This design was run with modified .lib files in place of the original ASAP7 PDK's. Gate delays, capacitances and power were changed (see the excerpt below), so these are not the results of the original ASAP7. The PDK's .lef, .gds and wire RC files are unchanged.

[config.mk]
export PLATFORM = asap7
export DESIGN_NAME = pad_in_filter
export DESIGN_NICKNAME = d
export VERILOG_FILES = /design/src/rtl/zerosoc_pad_pkg.sv /design/src/rtl/pad_filter_bit.sv /design/src/rtl/pad_in_filter.sv
export SDC_FILE = /design/constraint.sdc
export NUM_CORES = 1
export LEC_CHECK = 0
export ABC_AREA = 1
export BC_NLDM_LIB_FILES = /design/modified/asap7sc7p5t_AO_RVT_FF_nldm_211120.lib /design/modified/asap7sc7p5t_INVBUF_RVT_FF_nldm_220122.lib /design/modified/asap7sc7p5t_OA_RVT_FF_nldm_211120.lib /design/modified/asap7sc7p5t_SIMPLE_RVT_FF_nldm_211120.lib /design/modified/asap7sc7p5t_SEQ_RVT_FF_nldm_220123.lib
export BUFFER_PORTS_ARGS = -buffer_cell BUFx2_ASAP7_75t_R
export CAP_MARGIN = 20
export CORE_ASPECT_RATIO = 1.4
export CORE_MARGIN = 1
export CORE_UTILIZATION = 45
export CORNER = BC
export DETAILED_ROUTE_END_ITERATION = 10
export PLACE_DENSITY = 0.66
export SETUP_SLACK_MARGIN = 20.0
export SLEW_MARGIN = 30
export SYNTH_ARGS = -nofsm -noshare
export SYNTH_HDL_FRONTEND = slang
export SYNTH_SLANG_ARGS = --single-unit
[constraint.sdc]
# times in ps, capacitances in fF
create_clock -name clk_i -period 1680 [get_ports clk_i]
set_input_delay 84 -clock clk_i [delete_from_list [all_inputs] [get_ports clk_i]]
set_output_delay 84 -clock clk_i [all_outputs]
set_load 0.5 [all_outputs]
[src/rtl/zerosoc_pad_pkg.sv]
// -----------------------------------------------------------------------------
// zerosoc_pad_pkg
// Shared pad-ring constants for the zerosoc core top and the pad input
// conditioning stage.
//   - GpioWidth / PadInWidth / UartRxIdx : layout of the conditioned input bus
//   - PadInResetVal                      : reset level of every input bit
//                                          (uart_rx idles high, gpio low)
//   - pad-index map                      : where the we/no/ea/so din bits land
//                                          on the gpio index space
// -----------------------------------------------------------------------------
package zerosoc_pad_pkg;

    localparam int unsigned GpioWidth  = 32;
    localparam int unsigned PadInWidth = 33;
    localparam int unsigned UartRxIdx  = 32;

    localparam logic [PadInWidth-1:0] PadInResetVal = {1'b1, 32'h0000_0000};

    // Pad ring sides, in the order their din bits are concatenated.
    typedef enum logic [1:0] {
        SIDE_WE = 2'd0,
        SIDE_NO = 2'd1,
        SIDE_EA = 2'd2,
        SIDE_SO = 2'd3
    } pad_side_e;

    // Each side carries eight gpio pads; sides are packed LSB-first.
    localparam int unsigned PadsPerSide = 8;
    localparam int unsigned WeGpioLsb   = 0;
    localparam int unsigned NoGpioLsb   = 8;
    localparam int unsigned EaGpioLsb   = 16;
    localparam int unsigned SoGpioLsb   = 24;

    // Map a (side, pad offset on that side) pair onto its gpio index.
    function automatic int unsigned gpio_index(input pad_side_e side,
                                               input int unsigned offset);
        int unsigned base;
        case (side)
            SIDE_WE: base = WeGpioLsb;
            SIDE_NO: base = NoGpioLsb;
            SIDE_EA: base = EaGpioLsb;
            SIDE_SO: base = SoGpioLsb;
            default: base = WeGpioLsb;
        endcase
        return base + (offset % PadsPerSide);
    endfunction

endpackage

[src/rtl/pad_filter_bit.sv]
// -----------------------------------------------------------------------------
// pad_filter_bit
// Conditions a single asynchronous pad input: SyncStages-deep synchroniser,
// stability filter requiring FilterCycles consecutive differing samples, and
// registered one-cycle rise/fall pulses aligned with the output level change.
// Ports:
//   clk_i        core clock
//   rst_i        asynchronous active-high reset
//   pad_i        raw pad input
//   filter_en_i  1 = filter active, 0 = bypass (synchroniser only)
//   din_o        conditioned level
//   rise_o       one-cycle pulse, first cycle din_o shows 1 after a 0
//   fall_o       one-cycle pulse, first cycle din_o shows 0 after a 1
// -----------------------------------------------------------------------------
module pad_filter_bit #(
    parameter int unsigned SyncStages   = 2,
    parameter int unsigned FilterCycles = 4,
    parameter logic        ResetVal     = 1'b0
) (
    input  logic clk_i,
    input  logic rst_i,
    input  logic pad_i,
    input  logic filter_en_i,
    output logic din_o,
    output logic rise_o,
    output logic fall_o
);

    localparam int unsigned     CntW    = $clog2(FilterCycles + 1);
    localparam logic [CntW-1:0] CntLast = CntW'(FilterCycles - 1);

    logic [SyncStages-1:0] sync_d, sync_q;
    logic [CntW-1:0]       cnt_d,  cnt_q;
    logic                  din_d,  din_q;
    logic                  rise_d, rise_q;
    logic                  fall_d, fall_q;
    logic                  s;

    assign s = sync_q[SyncStages-1];

    // Synchroniser shift and filter decision for the next edge.
    always_comb begin
        sync_d = {sync_q[SyncStages-2:0], pad_i};
        din_d  = din_q;
        cnt_d  = cnt_q;
        if (!filter_en_i) begin
            din_d = s;
            cnt_d = '0;
        end else if (s == din_q) begin
            // Sample agrees with the output: any partial count was a glitch.
            cnt_d = '0;
        end else if (cnt_q == CntLast) begin
            din_d = s;
            cnt_d = '0;
        end else begin
            cnt_d = cnt_q + CntW'(1);
        end
        // Pulses are registered alongside din so they line up with the change.
        rise_d = din_d & ~din_q;
        fall_d = ~din_d & din_q;
    end

    // State registers; reset drops any pending count and suppresses pulses.
    always_ff @(posedge clk_i or posedge rst_i) begin
        if (rst_i) begin
            sync_q <= {SyncStages{ResetVal}};
            cnt_q  <= '0;
            din_q  <= ResetVal;
            rise_q <= 1'b0;
            fall_q <= 1'b0;
        end else begin
            sync_q <= sync_d;
            cnt_q  <= cnt_d;
            din_q  <= din_d;
            rise_q <= rise_d;
            fall_q <= fall_d;
        end
    end

    assign din_o  = din_q;
    assign rise_o = rise_q;
    assign fall_o = fall_q;

endmodule

[src/rtl/pad_in_filter.sv]
// -----------------------------------------------------------------------------
// pad_in_filter
// Input-conditioning stage between the pad ring din buses and the SoC core.
// Every bit is synchronised, optionally deglitched, and edge-detected
// independently. Bits [31:0] are gpio, bit 32 is uart_rx (idles high).
// filter_en_i is a quasi-static CSR value and is used without synchronising.
// Ports:
//   clk_i        core clock
//   rst_i        asynchronous active-high reset
//   pad_din_i    raw asynchronous pad inputs
//   filter_en_i  per-bit filter enable (0 = synchroniser only)
//   din_o        conditioned levels to the core
//   rise_o       one-cycle pulse on each 0->1 change of din_o
//   fall_o       one-cycle pulse on each 1->0 change of din_o
// -----------------------------------------------------------------------------
module pad_in_filter
    import zerosoc_pad_pkg::*;
#(
    parameter int unsigned     Width        = PadInWidth,
    parameter int unsigned     SyncStages   = 2,
    parameter int unsigned     FilterCycles = 4,
    parameter logic [Width-1:0] ResetVal    = PadInResetVal
) (
    input  logic             clk_i,
    input  logic             rst_i,
    input  logic [Width-1:0] pad_din_i,
    input  logic [Width-1:0] filter_en_i,
    output logic [Width-1:0] din_o,
    output logic [Width-1:0] rise_o,
    output logic [Width-1:0] fall_o
);

    for (genvar i = 0; i < Width; i++) begin : g_bit
        pad_filter_bit #(
            .SyncStages  (SyncStages),
            .FilterCycles(FilterCycles),
            .ResetVal    (ResetVal[i])
        ) u_bit (
            .clk_i      (clk_i),
            .rst_i      (rst_i),
            .pad_i      (pad_din_i[i]),
            .filter_en_i(filter_en_i[i]),
            .din_o      (din_o[i]),
            .rise_o     (rise_o[i]),
            .fall_o     (fall_o[i])
        );
    end

endmodule

[asap7_excerpts/config.mk]
# Some lines of asap7/config.mk
# The design's config.mk overrides what is set with ?=.
export DONT_USE_CELLS          = *x1p*_ASAP7* *xp*_ASAP7*
export DONT_USE_CELLS          += SDF* ICG*
export MIN_ROUTING_LAYER       ?= M2
export MIN_CLK_ROUTING_LAYER   ?= M4
export MAX_ROUTING_LAYER       ?= M7
[asap7_excerpts/tech.lef]
# Some lines of asap7/lef/asap7_tech_1x_201209.lef
LAYER M1
  TYPE ROUTING ;
  DIRECTION VERTICAL ;
  PITCH 0.036 ;
  WIDTH 0.018 ;
END M1
LAYER M2
  TYPE ROUTING ;
  DIRECTION HORIZONTAL ;
  WIDTH 0.018 ;
  PITCH 0.045 0.036 ;
END M2
LAYER M3
  TYPE ROUTING ;
  DIRECTION VERTICAL ;
  PITCH 0.036 ;
  WIDTH 0.018 ;
END M3
LAYER M4
  TYPE ROUTING ;
  DIRECTION HORIZONTAL ;
  PITCH 0.048 ;
  WIDTH 0.024 ;
END M4
LAYER M5
  TYPE ROUTING ;
  DIRECTION VERTICAL ;
  PITCH 0.048 ;
  WIDTH 0.024 ;
END M5
LAYER M6
  TYPE ROUTING ;
  DIRECTION HORIZONTAL ;
  PITCH 0.064 ;
  WIDTH 0.032 ;
END M6
LAYER M7
  TYPE ROUTING ;
  DIRECTION VERTICAL ;
  PITCH 0.064 ;
  WIDTH 0.032 ;
  TYPE ROUTING ;
  DIRECTION VERTICAL ;
END M7
# Some lines of asap7/lef/asap7sc7p5t_28_R_1x_220121a.lef
SITE asap7sc7p5t
  CLASS CORE ;
  SIZE 0.054 BY 0.270 ;
END asap7sc7p5t
[asap7_excerpts/setRC.tcl]
# Some lines of asap7/setRC.tcl
# kohm/um and fF/um, for estimates until the routed wires are extracted.
set_layer_rc -layer M2 -resistance 4.62311E-02 -capacitance 1.84542E-01
set_layer_rc -layer M3 -resistance 3.63251E-02 -capacitance 1.53955E-01
set_layer_rc -layer M4 -resistance 2.03083E-02 -capacitance 1.89434E-01
set_layer_rc -layer M5 -resistance 1.93005E-02 -capacitance 1.71593E-01
set_layer_rc -layer M6 -resistance 1.18619E-02 -capacitance 1.76146E-01
set_layer_rc -layer M7 -resistance 1.25311E-02 -capacitance 1.47030E-01
set_wire_rc -signal -resistance 3.23151E-02 -capacitance 1.73323E-01
set_wire_rc -clock -resistance 5.13971E-02 -capacitance 1.44549E-01
[asap7_excerpts/modified/cells.lib]
/* Modified .lib (not the original ASAP7 values) */
/* An excerpt, not the whole library; the values are the modified ones that the flow read. Cells:
   for some kinds of gate, the type with the most total area after synthesis (run 1). It also covers
   part of the worst setup path after layout (run 1). Some of that path's arcs have their delay
   table, with only the index points near the path's slews and loads. Further tables are examples,
   with their first few index points only. Units and nominal conditions, the same in each file, are
   given once. Everything else is left out. */
/* /design/modified/asap7sc7p5t_AO_RVT_FF_nldm_211120.lib (modified) */
library (asap7sc7p5t_AO_RVT_FF_nldm_211120) {
  delay_model : table_lookup;
  capacitive_load_unit (1,ff);
  leakage_power_unit : "1pW";
  time_unit : "1ps";
  voltage_unit : "1V";
  nom_voltage : 0.77;
  lu_table_template (delay_template_7x7_x1) {
    variable_1 : input_net_transition;
    variable_2 : total_output_net_capacitance;
  }
  cell (AOI21x1_ASAP7_75t_R) {
    area : 0.11664;
    leakage_power () {
      value : 144.619;
    }
    pin (Y) {
      direction : output;
      function : "(!A1 * !B) + (!A2 * !B)";
      max_capacitance : 23.04;
      timing () {
        related_pin : "A1";
        timing_sense : negative_unate;
        timing_type : combinational;
        cell_rise (delay_template_7x7_x1) {
          index_1 ("5, 10, 20");
          index_2 ("0.36, 0.72");
          values ( \
            "8.59412, 10.0863", \
            "9.94802, 11.6069", \
            "11.8004, 13.7105" \
          );
        }
      }
    }
    pin (A1) {
      direction : input;
      capacitance : 1.22739;
      rise_capacitance : 1.21105;
      fall_capacitance : 1.22739;
    }
    pin (A2) {
      direction : input;
      capacitance : 1.07887;
      rise_capacitance : 1.07795;
      fall_capacitance : 1.07887;
    }
    pin (B) {
      direction : input;
      capacitance : 1.2292;
      rise_capacitance : 1.2292;
      fall_capacitance : 1.22674;
    }
  }
}
/* /design/modified/asap7sc7p5t_INVBUF_RVT_FF_nldm_220122.lib (modified) */
library (asap7sc7p5t_INVBUF_RVT_FF_nldm_211120) {
  lu_table_template (delay_template_7x7_x1) {
    variable_1 : input_net_transition;
    variable_2 : total_output_net_capacitance;
  }
  power_lut_template (power_template_7x7_x1) {
    variable_1 : input_transition_time;
    variable_2 : total_output_net_capacitance;
  }
  cell (BUFx2_ASAP7_75t_R) {
    area : 0.0729;
    leakage_power () {
      value : 93.0671;
    }
    pin (Y) {
      direction : output;
      function : "A";
      max_capacitance : 92.16;
      timing () {
        related_pin : "A";
        timing_sense : positive_unate;
        timing_type : combinational;
        cell_rise (delay_template_7x7_x1) {
          index_1 ("10, 20, 40");
          index_2 ("1.44, 2.88, 5.76");
          values ( \
            "22.8563, 26.5242, 33.0489", \
            "27.2012, 30.8463, 37.3545", \
            "33.1001, 36.8626, 43.3922" \
          );
        }
      }
    }
    pin (A) {
      direction : input;
      capacitance : 0.68668;
      rise_capacitance : 0.68668;
      fall_capacitance : 0.68628;
    }
  }
  cell (INVx1_ASAP7_75t_R) {
    area : 0.04374;
    leakage_power () {
      value : 66.537;
    }
    pin (Y) {
      direction : output;
      function : "!A";
      max_capacitance : 46.08;
      timing () {
        related_pin : "A";
        timing_sense : negative_unate;
        timing_type : combinational;
        cell_rise (delay_template_7x7_x1) {
          index_1 ("40, 80");
          index_2 ("0.72, 1.44, 2.88, 5.76");
          values ( \
            "16.2156, 21.5407, 30.017, 42.852", \
            "21.7951, 29.1063, 40.4054, 57.6846" \
          );
        }
      }
      internal_power () {
        related_pin : "A";
        rise_power (power_template_7x7_x1) {
          index_1 ("5, 10, 20");
          index_2 ("0.72, 1.44");
          values ( \
            "0.20607, 0.212234", \
            "0.198411, 0.20212", \
            "0.201086, 0.202536" \
          );
        }
      }
    }
    pin (A) {
      direction : input;
      capacitance : 0.724739;
      rise_capacitance : 0.724699;
      fall_capacitance : 0.724739;
    }
  }
}
/* /design/modified/asap7sc7p5t_OA_RVT_FF_nldm_211120.lib (modified) */
library (asap7sc7p5t_OA_RVT_FF_nldm_211120) {
  lu_table_template (delay_template_7x7_x1) {
    variable_1 : input_net_transition;
    variable_2 : total_output_net_capacitance;
  }
  cell (OAI21x1_ASAP7_75t_R) {
    area : 0.11664;
    leakage_power () {
      value : 189.559;
    }
    pin (Y) {
      direction : output;
      function : "(!A1 * !A2) + (!B)";
      max_capacitance : 46.08;
      timing () {
        related_pin : "A1";
        timing_sense : negative_unate;
        timing_type : combinational;
        cell_rise (delay_template_7x7_x1) {
          index_1 ("5, 10, 20");
          index_2 ("0.72, 1.44");
          values ( \
            "8.23403, 10.3032", \
            "9.85988, 11.8966", \
            "12.5733, 15.0925" \
          );
        }
      }
    }
    pin (A1) {
      direction : input;
      capacitance : 1.21443;
      rise_capacitance : 1.21443;
      fall_capacitance : 1.20042;
    }
    pin (A2) {
      direction : input;
      capacitance : 1.05734;
      rise_capacitance : 1.05606;
      fall_capacitance : 1.05734;
    }
    pin (B) {
      direction : input;
      capacitance : 1.35131;
      rise_capacitance : 1.3507;
      fall_capacitance : 1.35131;
    }
  }
}
/* /design/modified/asap7sc7p5t_SIMPLE_RVT_FF_nldm_211120.lib (modified) */
library (asap7sc7p5t_SIMPLE_RVT_FF_nldm_250407) {
  lu_table_template (delay_template_7x7) {
    variable_1 : input_net_transition;
    variable_2 : total_output_net_capacitance;
  }
  power_lut_template (power_template_7x7) {
    variable_1 : input_transition_time;
    variable_2 : total_output_net_capacitance;
  }
  cell (AND3x1_ASAP7_75t_R) {
    area : 0.08748;
    cell_leakage_power : 134.123;
    leakage_power () {
      value : 134.123;
    }
    pin (Y) {
      direction : output;
      function : "(A * B * C)";
      max_capacitance : 46.08;
      timing () {
        related_pin : "A";
        timing_sense : positive_unate;
        timing_type : combinational;
        cell_rise (delay_template_7x7) {
          index_1 ("5, 10");
          index_2 ("0.72, 1.44");
          values ( \
            "20.3637, 23.6733", \
            "21.9871, 25.2783" \
          );
        }
      }
    }
    pin (A) {
      direction : input;
      capacitance : 0.881985;
      rise_capacitance : 0.88077;
      fall_capacitance : 0.881985;
    }
    pin (B) {
      direction : input;
      capacitance : 0.826803;
      rise_capacitance : 0.826803;
      fall_capacitance : 0.811723;
    }
    pin (C) {
      direction : input;
      capacitance : 0.871313;
      rise_capacitance : 0.871313;
      fall_capacitance : 0.855195;
    }
  }
  cell (NAND2x1_ASAP7_75t_R) {
    area : 0.08748;
    cell_leakage_power : 105.153;
    leakage_power () {
      value : 105.153;
    }
    pin (Y) {
      direction : output;
      function : "(!A) + (!B)";
      max_capacitance : 46.08;
      timing () {
        related_pin : "A";
        timing_sense : negative_unate;
        timing_type : combinational;
        cell_rise (delay_template_7x7) {
          index_1 ("5, 10, 20");
          index_2 ("0.72, 1.44");
          values ( \
            "9.15083, 11.5135", \
            "11.0849, 13.4617", \
            "14.5073, 17.3353" \
          );
        }
      }
      internal_power () {
        related_pin : "B";
        rise_power (power_template_7x7) {
          index_1 ("5, 10, 20");
          index_2 ("0.72, 1.44");
          values ( \
            "0.295251, 0.322805", \
            "0.269286, 0.293192", \
            "0.260107, 0.274408" \
          );
        }
      }
    }
    pin (A) {
      direction : input;
      capacitance : 1.24083;
      rise_capacitance : 1.24083;
      fall_capacitance : 1.20211;
    }
    pin (B) {
      direction : input;
      capacitance : 1.24263;
      rise_capacitance : 1.24078;
      fall_capacitance : 1.24263;
    }
  }
  cell (NOR2x1_ASAP7_75t_R) {
    area : 0.08748;
    cell_leakage_power : 46.7904;
    leakage_power () {
      value : 46.7904;
    }
    pin (Y) {
      direction : output;
      function : "(!A * !B)";
      max_capacitance : 46.08;
      timing () {
        related_pin : "A";
        timing_sense : negative_unate;
        timing_type : combinational;
        cell_rise (delay_template_7x7) {
          index_1 ("5, 10");
          index_2 ("0.72, 1.44");
          values ( \
            "12.0128, 15.3573", \
            "14.1705, 17.6218" \
          );
        }
      }
    }
    pin (A) {
      direction : input;
      capacitance : 1.00228;
      rise_capacitance : 0.96853;
      fall_capacitance : 1.00228;
    }
    pin (B) {
      direction : input;
      capacitance : 1.01585;
      rise_capacitance : 1.01585;
      fall_capacitance : 1.01405;
    }
  }
  cell (OR2x4_ASAP7_75t_R) {
    area : 0.11664;
    cell_leakage_power : 410.04;
    leakage_power () {
      value : 410.04;
    }
    pin (Y) {
      direction : output;
      function : "(A) + (B)";
      max_capacitance : 184.32;
      timing () {
        related_pin : "A";
        timing_sense : positive_unate;
        timing_type : combinational;
        cell_rise (delay_template_7x7) {
          index_1 ("5, 10, 20");
          index_2 ("2.88, 5.76");
          values ( \
            "19.0624, 21.7243", \
            "20.6297, 23.2941", \
            "23.776, 26.4378" \
          );
        }
      }
    }
    pin (A) {
      direction : input;
      capacitance : 0.722;
      rise_capacitance : 0.706588;
      fall_capacitance : 0.722;
    }
    pin (B) {
      direction : input;
      capacitance : 0.720623;
      rise_capacitance : 0.720623;
      fall_capacitance : 0.719898;
    }
  }
  cell (TIEHIx1_ASAP7_75t_R) {
    area : 0.04374;
    cell_leakage_power : 1.70375;
    leakage_power () {
      value : 1.70375;
    }
    pin (H) {
      direction : output;
      function : "1";
    }
  }
  cell (XOR2x1_ASAP7_75t_R) {
    area : 0.17496;
    cell_leakage_power : 252.715;
    leakage_power () {
      value : 252.715;
    }
    pin (Y) {
      direction : output;
      function : "(A * !B) + (!A * B)";
      max_capacitance : 46.08;
      timing () {
        related_pin : "A";
        timing_sense : non_unate;
        timing_type : combinational;
        cell_rise (delay_template_7x7) {
          index_1 ("5, 10, 20");
          index_2 ("0.72, 1.44, 2.88");
          values ( \
            "12.7983, 15.9045, 21.9154", \
            "14.5809, 17.7013, 23.7582", \
            "17.3366, 20.9432, 27.4133" \
          );
        }
      }
    }
    pin (A) {
      direction : input;
      capacitance : 2.21059;
      rise_capacitance : 2.21059;
      fall_capacitance : 2.19401;
    }
    pin (B) {
      direction : input;
      capacitance : 2.206;
      rise_capacitance : 2.206;
      fall_capacitance : 2.12618;
    }
  }
}
/* /design/modified/asap7sc7p5t_SEQ_RVT_FF_nldm_220123.lib (modified) */
library (asap7sc7p5t_SEQ_RVT_FF_nldm_220123) {
  lu_table_template (delay_template_7x7) {
    variable_1 : input_net_transition;
    variable_2 : total_output_net_capacitance;
  }
  power_lut_template (passive_power_template_7x1) {
    variable_1 : input_transition_time;
  }
  cell (DFFASRHQNx1_ASAP7_75t_R) {
    area : 0.37908;
    leakage_power () {
      value : 219.272;
    }
    pin (QN) {
      direction : output;
      function : "IQN";
      max_capacitance : 46.08;
      timing () {
        related_pin : "CLK";
        timing_sense : non_unate;
        timing_type : rising_edge;
        cell_fall (delay_template_7x7) {
          index_1 ("20, 40, 80");
          index_2 ("1.44, 2.88, 5.76, 11.52");
          values ( \
            "52.8332, 60.2969, 71.6614, 89.9898", \
            "57.7264, 65.1793, 76.553, 94.8925", \
            "64.2261, 71.6832, 83.0517, 101.411" \
          );
        }
      }
    }
    pin (CLK) {
      direction : input;
      capacitance : 0.553467;
      rise_capacitance : 0.553467;
      fall_capacitance : 0.553254;
      internal_power () {
        when : "(!D * !RESETN * !SETN * !QN)";
        rise_power (passive_power_template_7x1) {
          index_1 ("5, 10, 20");
          values ( \
            "0.32781, 0.323067, 0.318473" \
          );
        }
      }
    }
    pin (D) {
      direction : input;
      capacitance : 0.685772;
      rise_capacitance : 0.685772;
      fall_capacitance : 0.682562;
    }
    pin (RESETN) {
      direction : input;
      capacitance : 0.8832;
      rise_capacitance : 0.8832;
      fall_capacitance : 0.880333;
    }
    pin (SETN) {
      direction : input;
      capacitance : 1.28091;
      rise_capacitance : 1.27832;
      fall_capacitance : 1.28091;
    }
    ff (IQN,IQNN) {
      clear : "!SETN";
      clocked_on : "CLK";
      next_state : "!D";
      preset : "!RESETN";
    }
  }
}
Results with the modified .lib:
The excerpt's cells in the synthesized netlist (run 1)
{ "synth_cell_usage": {"columns": ["cell", "n", "area_um2"], "rows": [
  ["DFFASRHQNx1", 264, 100.077],
  ["NAND2x1", 156, 13.647],
  ["INVx1", 208, 9.098],
  ["AND3x1", 96, 8.398],
  ["BUFx2", 99, 7.217],
  ["NOR2x1", 50, 4.374],
  ["OAI21x1", 34, 3.966],
  ["XOR2x1", 7, 1.225],
  ["AOI21x1", 1, 0.117],
  ["OR2x4", 1, 0.117],
  ["TIEHIx1", 1, 0.044],
  ["types not in the excerpt (9)", 132, 14.784],
  ["total", 1049, 163.063]
]} }

Slew, load and delay along the final worst setup path (run 1)
With extracted wires. A load is pins plus wire; the timer also models wire resistance, so a delay can differ from the table's value at that load.
{ "layout_launch": {"kind": "register to output", "launch_clock_arrival_ps": 107.1} }
{ "layout_arcs": {"columns": ["cell", "arc", "edges", "input_wire_delay_ps", "input_slew_ps", "load_cap_fF", "arc_delay_ps"], "rows": [
  ["DFFASRHQNx1", "CLK -> QN", "rise -> fall", 0.0, 26.2, 5.50, 71.9],
  ["INVx1", "A -> Y", "fall -> rise", 0.4, 48.0, 1.84, 25.5],
  ["BUFx2", "A -> Y", "rise -> rise", 0.1, 31.7, 0.74, 28.8]
]} }
{ "layout_capture": {"arrival_ps": 234.0, "required_ps": 1596.0, "slack_ps": 1362.0} }

Results with the modified .lib:
==> results of run 1 <==
[cells in the mapped netlist (all sizes together)]
cell / n
AOI21: 1
NAND3: 2
DFFASRHQN: 264
NOR2: 50
AND3: 96
NAND2: 206
AND4: 14
OR2: 2
INV: 239
OA21: 33
BUF: 99
AND2: 1
XOR2: 7
OAI21: 34
TIEHI: 1
[area by class of cell]
class                      instances  area [sq um]
fill                            1861           160
sequential                       264           100
multi-input combinational        446          44.4
timing repair buffer             274          22.2
tie                              264          11.5
inverter                         239          11.3
tap                              166          4.84
clock buffer                      15          4.04
clock inverter                     5         0.744
[worst max path at each step]
stage,end,slack [ps],cells after the start
final,din_o[16],1362,2
after global routing,din_o[18],1347,2
after CTS,din_o[14],1356,2
after detailed placement,g_bit[32].u_bit.sync_q[1]$_DFF_PP1_,1325,3
after global placement,g_bit[32].u_bit.din_o$_DFF_PP1_,1296,3
after floorplan,g_bit[32].u_bit.din_o$_DFF_PP1_,509,1
[sequential cells by signal, indices dropped and copies added (netlist names)]
signal and cells:
g_bit.u_bit.din_o 33, g_bit.u_bit.cnt_q 99, g_bit.u_bit.sync_q 66, g_bit.u_bit.fall_o 33, g_bit.u_bit.rise_o 33
[layer usage]
layer	share of wire [%]	vias up	global-route usage (%)
M1	-	3634	-
M2	35	5075	13.7
M3	51	362	13.8
M4	9.1	92	2.33
M5	4.4	0	2.14
M6	0	0	0
M7	0	-	0
[per-stage QoR]
stage	power [W]	instances	utilization, %	cell area [sq um]	setup slack [ps]
6_report	0.000443	1673	55.4	199	1362
5_1_grt	0.000457	1673	55.4	199	1347
4_1_cts	0.000444	1665	54.8	197	1356
3_5_place_dp	0.000264	1550	51.6	185	1325
3_3_place_gp	0.000262	1548	51.4	185	1296
2_1_floorplan	0.000254	1312	-	175	509
[where the power goes]
group / switching (W) / internal [W] / total, W / leakage, nW
clock: 0.0000855 / 0.0000903 / 0.000176 / 5.14
combinational: 0.0000426 / 0.0000368 / 0.0000795 / 78.9
sequential: 0.0000137 / 0.000174 / 0.000187 / 33.3
total: 0.000142 / 0.000301 / 0.000443 / 117
[kinds of logic after synthesis]
| logic type | share of synthesized area, % |
|---|---|
| simple gates | 21.9 |
| buf+inv | 11.4 |
| flops | 61.4 |
| compound gates | 4.57 |
| xor+xnor | 0.751 |
| other cells | 0.0268 |
[placed cells by master (no fill, tap or decap), types with 3 or more instances in the layout]
cell / n
BUFx2: 264
DFFASRHQNx1: 264
TIEHIx1: 264
INVx1: 207
NAND2x1: 156
AND3x1: 96
NAND2x2: 50
NOR2x1: 50
OAI21x1: 34
OA21x2: 33
INVx3: 27
BUFx16f: 15
AND4x1: 14
XOR2x1: 7
INVx2: 5
BUFx8: 3
[worst max-delay path, delay by kind of cell (launching register included)]
kind / cells / cell delay (ps)
buf+inv: 2 / 54
flops: 1 / 72
[repair_timing]
action                    4_1_cts  5_1_grt
hold endpoints to repair       62       10
setup buffers                   0        0
hold buffers                   95        2
gates resized for setup         0        0
==> impl_metrics.json, run 1 <==
{
  "end_kind": "output pin",
  "root_buffer": "BUFx8",
  "timing.fmax_ghz": 3.14,
  "start_util_pct": 45.4,
  "cp.required_ps": 1596,
  "antenna_cells": 0,
  "num_io_pins": 167,
  "vias_per_cell": 5.48,
  "cpPeakStageDelay_ps": 72,
  "crit_path_top_delay_cell": "DFFASRHQNx1",
  "die_h_um": 24.5,
  "dp_hpwl_mm": 1.77,
  "wl_m4_um": 212,
  "grt_max_degree": 89,
  "clk_latency_ps": 107,
  "hold_viol_final": 0,
  "ir_drop_uv": 1620,
  "yosysSeqAreaShare_pct": 61.4,
  "cts.sinks": 264,
  "clkTransAtPathRegs_ps": 26,
  "ys_top_cells_by_area": "DFFASRHQNx1, NAND2x1, INVx1",
  "track_usage_pct": 6.51,
  "routed-via-count": 9163,
  "avgSynthCellArea_sq_um": 0.155,
  "status": "finished, final reports clean",
  "synth_area_leader_cell": "DFFASRHQNx1",
  "ys_types": 20,
  "maxSlewHeadroom_pct": 79.8,
  "path_class": "reg -> out",
  "m2_length_um": 826,
  "reg2reg_to": "g_bit[17].u_bit.fall_o$_DFF_PP0_",
  "buffer_ports.inserted": 166,
  "hold_depth": 2,
  "wl_per_cell_um": 1.40,
  "grt_pass1_wl_mm": 3.96,
  "min-delay-start": "filter_en_i[32]",
  "area_delta_synth_final_pct": 22.2,
  "ant_nets": 0,
  "r2r_cells": 5,
  "cp_cell_sequence": "INVx1 -> BUFx2",
  "numCtsBuffers": 13,
  "ys_warn_count": 1,
  "cap_violations": 0,
  "cts_tree": "done",
  "core-area_sq_um": 359,
  "layout-drive-gt1-share_pct": 27.3,
  "drc": 0,
  "p_leak_nw": 117,
  "yosys.area.top_type_share_pct": 61.4,
  "crit_fanout": 4,
  "timing.rr.start": "g_bit[17].u_bit.cnt_q[0]$_DFF_PP0_",
  "nNetsFinal": 1570,
  "dr.pass1.iters": 3,
  "setup_viol": 0,
  "grt_pass1_vias": 8954,
  "fin_crit_sh_pct": 18.9,
  "clk_path_buf_depth": 3,
  "die-area_sq_um": 444,
  "cts-htree-levels": 1,
  "critPathLaunchType": "register",
  "overflow": 0,
  "rsz0062_at_grt": "false",
  "ys_ff_latch": 264,
  "fin_tns_setup_ps": 0,
  "critPathLaunch": "g_bit[16].u_bit.din_o$_DFF_PP0_",
  "m3WireLength_mm": 1.20,
  "min_period_ps": 318,
  "place_congestion": 0.523,
  "power_density_mw_per_mm2": 2220,
  "min_delay_worst_endpoint": "g_bit[32].u_bit.cnt_q[0]$_DFF_PP0_",
  "synthCells": 1049,
  "netlist_area_sq_um": 163,
  "finalWirelength_mm": 2.34,
  "hold_path_class": "in -> reg",
  "die_w_um": 18.1,
  "skew_ps": 9.19,
  "slew_viol_final": 0,
  "drt-initial-drc-count": 157,
  "r2r_slack_ps": 1509,
  "max_slew.worst_pin.slew_ps": 64.5,
  "rows": 83,
  "hold_ws_ps": 4.32,
  "worstPathArrival_ps": 234
}
(Power assumes the default switching activity.)
==> run 2, diff against run 1 <==
--- a/config.mk
+++ b/config.mk
@@ -14,7 +14,7 @@
 export CORE_UTILIZATION = 45
 export CORNER = BC
 export DETAILED_ROUTE_END_ITERATION = 10
-export PLACE_DENSITY = 0.66
+export PLACE_DENSITY = 0.69
 export SETUP_SLACK_MARGIN = 20.0
 export SLEW_MARGIN = 30
 export SYNTH_ARGS = -nofsm -noshare
==> constraint.sdc (replaced) <==
# times in ps, capacitances in fF
create_clock -name clk_i -period 250 [get_ports clk_i]
set_input_delay 12.5 -clock clk_i [delete_from_list [all_inputs] [get_ports clk_i]]
set_output_delay 12.5 -clock clk_i [all_outputs]
set_load 0.5 [all_outputs]
Results with the modified .lib:
==> run 2 against run 1 <==
Sequential share of layout area is 4.6 points lower. Total power grew to 7.2 times the previous value. Cell count is 17% higher. Clock power grew to 6.9 times the previous value. Critical endpoint is now din_o[23]. Hold slack worse by 1.6 ps. Critical path type unchanged. First-iteration DRC count is 29% higher. Highest routed layer unchanged. Via count is 15% higher.
==> impl_metrics.json, run 2 (same netlist as run 1, synthesis figures left out) <==
{
  "antenna_cells": 0,
  "worstPathArrival_ps": 220,
  "timing.fmax_ghz": 4.30,
  "numCtsBuffers": 13,
  "crit_fanout": 2,
  "setup_viol": 0,
  "rsz0062_at_grt": "true",
  "fin_tns_setup_ps": 0,
  "critPathLaunchType": "register",
  "overflow": 0,
  "clk_path_buf_depth": 3,
  "die_w_um": 18.1,
  "root_buffer": "BUFx8",
  "routed-via-count": 10500,
  "p_leak_nw": 131,
  "vias_per_cell": 5.38,
  "die_h_um": 24.5,
  "path_class": "reg -> out",
  "largest_reg_flops": 99,
  "maxUsedRoutingLayer": "M5",
  "top_regs": "g_bit.u_bit.cnt_q: 99 flops, g_bit.u_bit.sync_q: 66 flops",
  "track_usage_pct": 7.43,
  "wl_m4_um": 245,
  "dp_hpwl_mm": 1.81,
  "layout-drive-gt1-share_pct": 39.1,
  "end_kind": "output pin",
  "hold_path_class": "in -> reg",
  "cp.required_ps": 238,
  "fill_cells": 1632,
  "layout_commonest_cell": "BUFx2",
  "rows": 83,
  "buffer_ports.inserted": 166,
  "nNetsFinal": 1849,
  "power_density_mw_per_mm2": 14500,
  "m2_length_um": 897,
  "dr.pass1.iters": 4,
  "grt_max_degree": 75,
  "top_register": "g_bit.u_bit.cnt_q",
  "clk_latency_ps": 108,
  "drc": 0,
  "grt_pass1_wl_mm": 4.51,
  "place_congestion": 0.533,
  "drt-initial-drc-count": 202,
  "cap_violations": 0,
  "fin_crit_sh_pct": 93.0,
  "die-area_sq_um": 444,
  "min_period_ps": 232,
  "design_area_sq_um": 219,
  "placed_area_sq_um": 186,
  "ir_drop_uv": 11600,
  "core-area_sq_um": 359,
  "grt_pass1_vias": 10300,
  "ant_nets": 0,
  "final_cell_mix": "BUFx2, DFFASRHQNx1, TIEHIx1",
  "num_io_pins": 167,
  "cts_tree": "done",
  "hold_viol_final": 0,
  "maxSlewHeadroom_pct": 39.0,
  "wl_per_cell_um": 1.39,
  "max_slew.worst_pin.slew_ps": 195,
  "cts-htree-levels": 1,
  "skew_ps": 10.9,
  "start_util_pct": 45.4,
  "finalWirelength_mm": 2.71,
  "m3WireLength_mm": 1.48,
  "status": "finished, final reports clean",
  "cts.sinks": 264,
  "slew_viol_final": 0,
  "clkTransAtPathRegs_ps": 39,
  "area_delta_synth_final_pct": 34.5
}
[run 2: path summary, 6_finish.rpt]
kind,from,cells after the start,to,slack [ps]
max,g_bit[23].u_bit.din_o$_DFF_PP0_,2,din_o[23],18
min,filter_en_i[23],7,g_bit[23].u_bit.fall_o$_DFF_PP0_,3
max reg2reg,g_bit[16].u_bit.din_o$_DFF_PP0_,5,g_bit[16].u_bit.cnt_q[0]$_DFF_PP0_,24
min reg2reg,g_bit[9].u_bit.sync_q[0]$_DFF_PP0_,1,g_bit[9].u_bit.sync_q[1]$_DFF_PP0_,27
max in group asynchronous,rst_i,7,g_bit[2].u_bit.cnt_q[2]$_DFF_PP0_,103
min in group asynchronous,rst_i,6,g_bit[32].u_bit.din_o$_DFF_PP1_,18
[run 2: per-stage QoR]
stage	worst slack, ps	hold WS (ps)	std cells	power, W	util (%)
floorplan	20.4	0.733	1312	0.00169	-
detailed placement	85.0	18.7	1556	0.00177	51.7
finish	17.6	2.74	1953	0.00317	61.0
CTS	18.9	2.65	1929	0.00316	60.4
global route	14.3	2.86	1953	0.00327	61.0
global placement	84.6	18.6	1556	0.00177	51.7
[run 2: where the power goes]
| part | switching [W] | internal, W | leakage [nW] |
|---|---|---|---|
| registers | 0.0000791 | 0.00117 | 33.3 |
| logic | 0.000342 | 0.000374 | 92.5 |
| clock network | 0.000565 | 0.000648 | 5.11 |
| total | 0.000986 | 0.00219 | 131 |
[run 2: per-layer routing]
layer  vias to the layer above  global-route usage (%)
M7                           -                       0
M6                           0                       0
M5                           0                    2.02
M4                         102                    2.35
M3                         462                    16.6
M2                        5748                    15.2
M1                        4194                       -
[run 2: critical path, cell delays in order, from the launching register on]
cell	delay (ps)
DFFASRHQNx1	67
INVx3	18
BUFx3	24
[run 2: area by class of cell]
| cell class | count | area (sq um) | area share, % |
|---|---|---|---|
| sequential | 264 | 100 | 45.6 |
| multi-input combinational | 446 | 44.4 | 20.3 |
| timing repair buffer | 553 | 42.1 | 19.2 |
| tie | 264 | 11.5 | 5.27 |
| inverter | 239 | 11.5 | 5.25 |
| tap | 166 | 4.84 | 2.21 |
| clock buffer | 18 | 4.46 | 2.03 |
| clock inverter | 3 | 0.292 | 0.133 |
[run 2: timing repair]
item                                    in CTS  in global routing
hold buffers                               310                  0
setup buffers                               42                 24
endpoints found under the hold margin      326                  0
endpoints found under the setup margin      33                 31
gates cloned                                 0                  0
==> run 3, diff against run 2 <==
--- a/config.mk
+++ b/config.mk
@@ -13,6 +13,7 @@
 export CORE_MARGIN = 1
 export CORE_UTILIZATION = 45
 export CORNER = BC
+export CTS_BUF_LIST = BUFx4_ASAP7_75t_R
 export DETAILED_ROUTE_END_ITERATION = 10
 export PLACE_DENSITY = 0.69
 export SETUP_SLACK_MARGIN = 20.0
Results with the modified .lib:
==> run 3 against run 2 <==
Worst setup slack got worse by 8.5 ps. Combinational power is 9.5% higher. Largest cell class unchanged. Largest power group is now clock. Sequential power barely moved. Core utilization up 2.5 points.
==> impl_metrics.json, run 3 (same netlist as run 1, synthesis figures left out) <==
{
  "status": "finished, final reports clean",
  "overflow": 0,
  "fill_cells": 1562,
  "rsz0062_at_grt": "true",
  "dp_hpwl_mm": 1.81,
  "grt_pass1_wl_mm": 4.79,
  "hold_depth": 7,
  "clk_latency_ps": 123,
  "buffer_ports.inserted": 166,
  "core-area_sq_um": 359,
  "dp_cells": 1556,
  "wl_per_cell_um": 1.42,
  "die-area_sq_um": 444,
  "m4_usage_pct": 3.02,
  "routed-via-count": 11200,
  "antenna_cells": 0,
  "clk_path_buf_depth": 3,
  "track_usage_pct": 7.90,
  "fin_tns_setup_ps": 0,
  "largest_reg_flops": 99,
  "power_density_mw_per_mm2": 14600,
  "critPathLaunchType": "register",
  "cts.sinks": 264,
  "top_usage_layer": "M3",
  "crit_path_top_delay_cell": "DFFASRHQNx1",
  "cts_tree": "done",
  "timing.fmax_ghz": 4.15,
  "maxSlewHeadroom_pct": 40.2,
  "finalWirelength_mm": 2.96,
  "ir_drop_uv": 10600,
  "nNetsFinal": 1957,
  "die_w_um": 18.1,
  "skew_ps": 7.45,
  "crit_family": "flip-flops",
  "final_cell_mix": "BUFx2, DFFASRHQNx1, TIEHIx1",
  "top_register": "g_bit.u_bit.cnt_q",
  "root_buffer": "BUFx4",
  "fin_crit_sh_pct": 96.4,
  "max_slew.worst_pin.slew_ps": 191,
  "rows": 83,
  "clkTransAtPathRegs_ps": 25,
  "multi_input_area_sq_um": 44.4,
  "hold_viol_final": 0,
  "cp_cell_sequence": "INVx3 -> BUFx3",
  "grt_max_degree": 75,
  "place_ws_ps": 85.0,
  "layout_commonest_cell": "BUFx2",
  "dr.pass1.iters": 4,
  "numCtsBuffers": 39,
  "cp.required_ps": 238,
  "num_io_pins": 167,
  "crit_fanout": 3,
  "slew_viol_final": 0,
  "die_h_um": 24.5,
  "drt-initial-drc-count": 163,
  "place_congestion": 0.533,
  "path_class": "reg -> out",
  "grt_use_m2_pct": 15.3,
  "area_delta_synth_final_pct": 40.0,
  "r2r_cells": 7,
  "setup_ws_ps": 9.07,
  "hold_path_class": "in -> reg",
  "cpPeakStageDelay_ps": 68,
  "grt_pass1_vias": 11000,
  "min_period_ps": 241,
  "vias_per_cell": 5.37,
  "ant_nets": 0,
  "register_area_sq_um": 100,
  "power_w": 0.00333,
  "cts-htree-levels": 2,
  "worstPathArrival_ps": 228,
  "end_kind": "output pin",
  "setup_viol": 0,
  "crit_buf_inv": 2,
  "layout-drive-gt1-share_pct": 43.2,
  "drc": 0,
  "final_cells": 2076,
  "cp.depth": 2,
  "m3_usage_pct": 17.6,
  "p_leak_nw": 138,
  "start_util_pct": 45.4,
  "cap_violations": 0,
  "top_regs": "g_bit.u_bit.cnt_q: 99 flops, g_bit.u_bit.sync_q: 66 flops"
}
## run 3: cell types whose count changed in the layout (fill, tap and decap cells not counted)
cell	change
BUFx12	-1
BUFx16f	-10
BUFx2	-16
BUFx3	+94
BUFx4	+59
BUFx6f	+2
BUFx8	-5
INVx1	-4
INVx2	+7
INVx3	-1
INVx5	-1
INVx6	-1
## run 3: power breakdown
part	total (W)	switching [W]	leakage, nW	internal [W]
combinational	0.000784	0.000356	99.4	0.000428
sequential	0.00125	0.0000803	33.3	0.00117
clock	0.00130	0.000580	5.00	0.000717
## run 3: area by class of cell
class	count	area share, %
Timing Repair Buffer	635	21.7
Inverter	239	5.07
Tap cell	166	2.12
Multi-Input combinational cell	446	19.5
Clock buffer	59	2.64
Sequential cell	264	43.8
Clock inverter	3	0.0767
Tie cell	264	5.06
## run 3: stage by stage
stage	cell area (sq um)	hold slack [ps]	utilization, %
finish	228	7.62	63.5
floorplan	175	0.733	-
global placement	186	18.6	51.7
detailed placement	186	18.7	51.7
CTS	223	-72.0	61.9
global route	228	3.32	63.5
## run 3: final timing paths
kind	from	to	slack (ps)
max in group asynchronous	rst_i	g_bit[2].u_bit.cnt_q[2]$_DFF_PP0_	99
max reg2reg	g_bit[11].u_bit.din_o$_DFF_PP0_	g_bit[11].u_bit.cnt_q[0]$_DFF_PP0_	30
max	g_bit[4].u_bit.din_o$_DFF_PP0_	din_o[4]	9
min in group asynchronous	rst_i	g_bit[32].u_bit.sync_q[1]$_DFF_PP1_	27
min	filter_en_i[21]	g_bit[21].u_bit.rise_o$_DFF_PP0_	8
min reg2reg	g_bit[9].u_bit.sync_q[0]$_DFF_PP0_	g_bit[9].u_bit.sync_q[1]$_DFF_PP0_	34
## run 3: per-layer routing
layer / wire length (um) / share of wire (%) / vias up
M7: 0 / 0 / -
M6: 0 / 0 / 0
M5: 130 / 4.4 / 0
M4: 256 / 8.7 / 133
M3: 1620 / 55 / 481
M2: 954 / 32 / 6111
M1: - / - / 4425
## run 3: repair_timing
item	4_1_cts	5_1_grt
endpoints found under the hold margin	477	9
setup endpoints to repair	37	89
setup buffers	59	25
hold buffers	338	36
## run 3: worst register-to-register path: cells and delay by family, from the launching register on
kind | cells | stage delay (ps)
flip-flops | 1 | 63
buffers and inverters | 4 | 82
AND/OR/NAND/NOR | 3 | 56
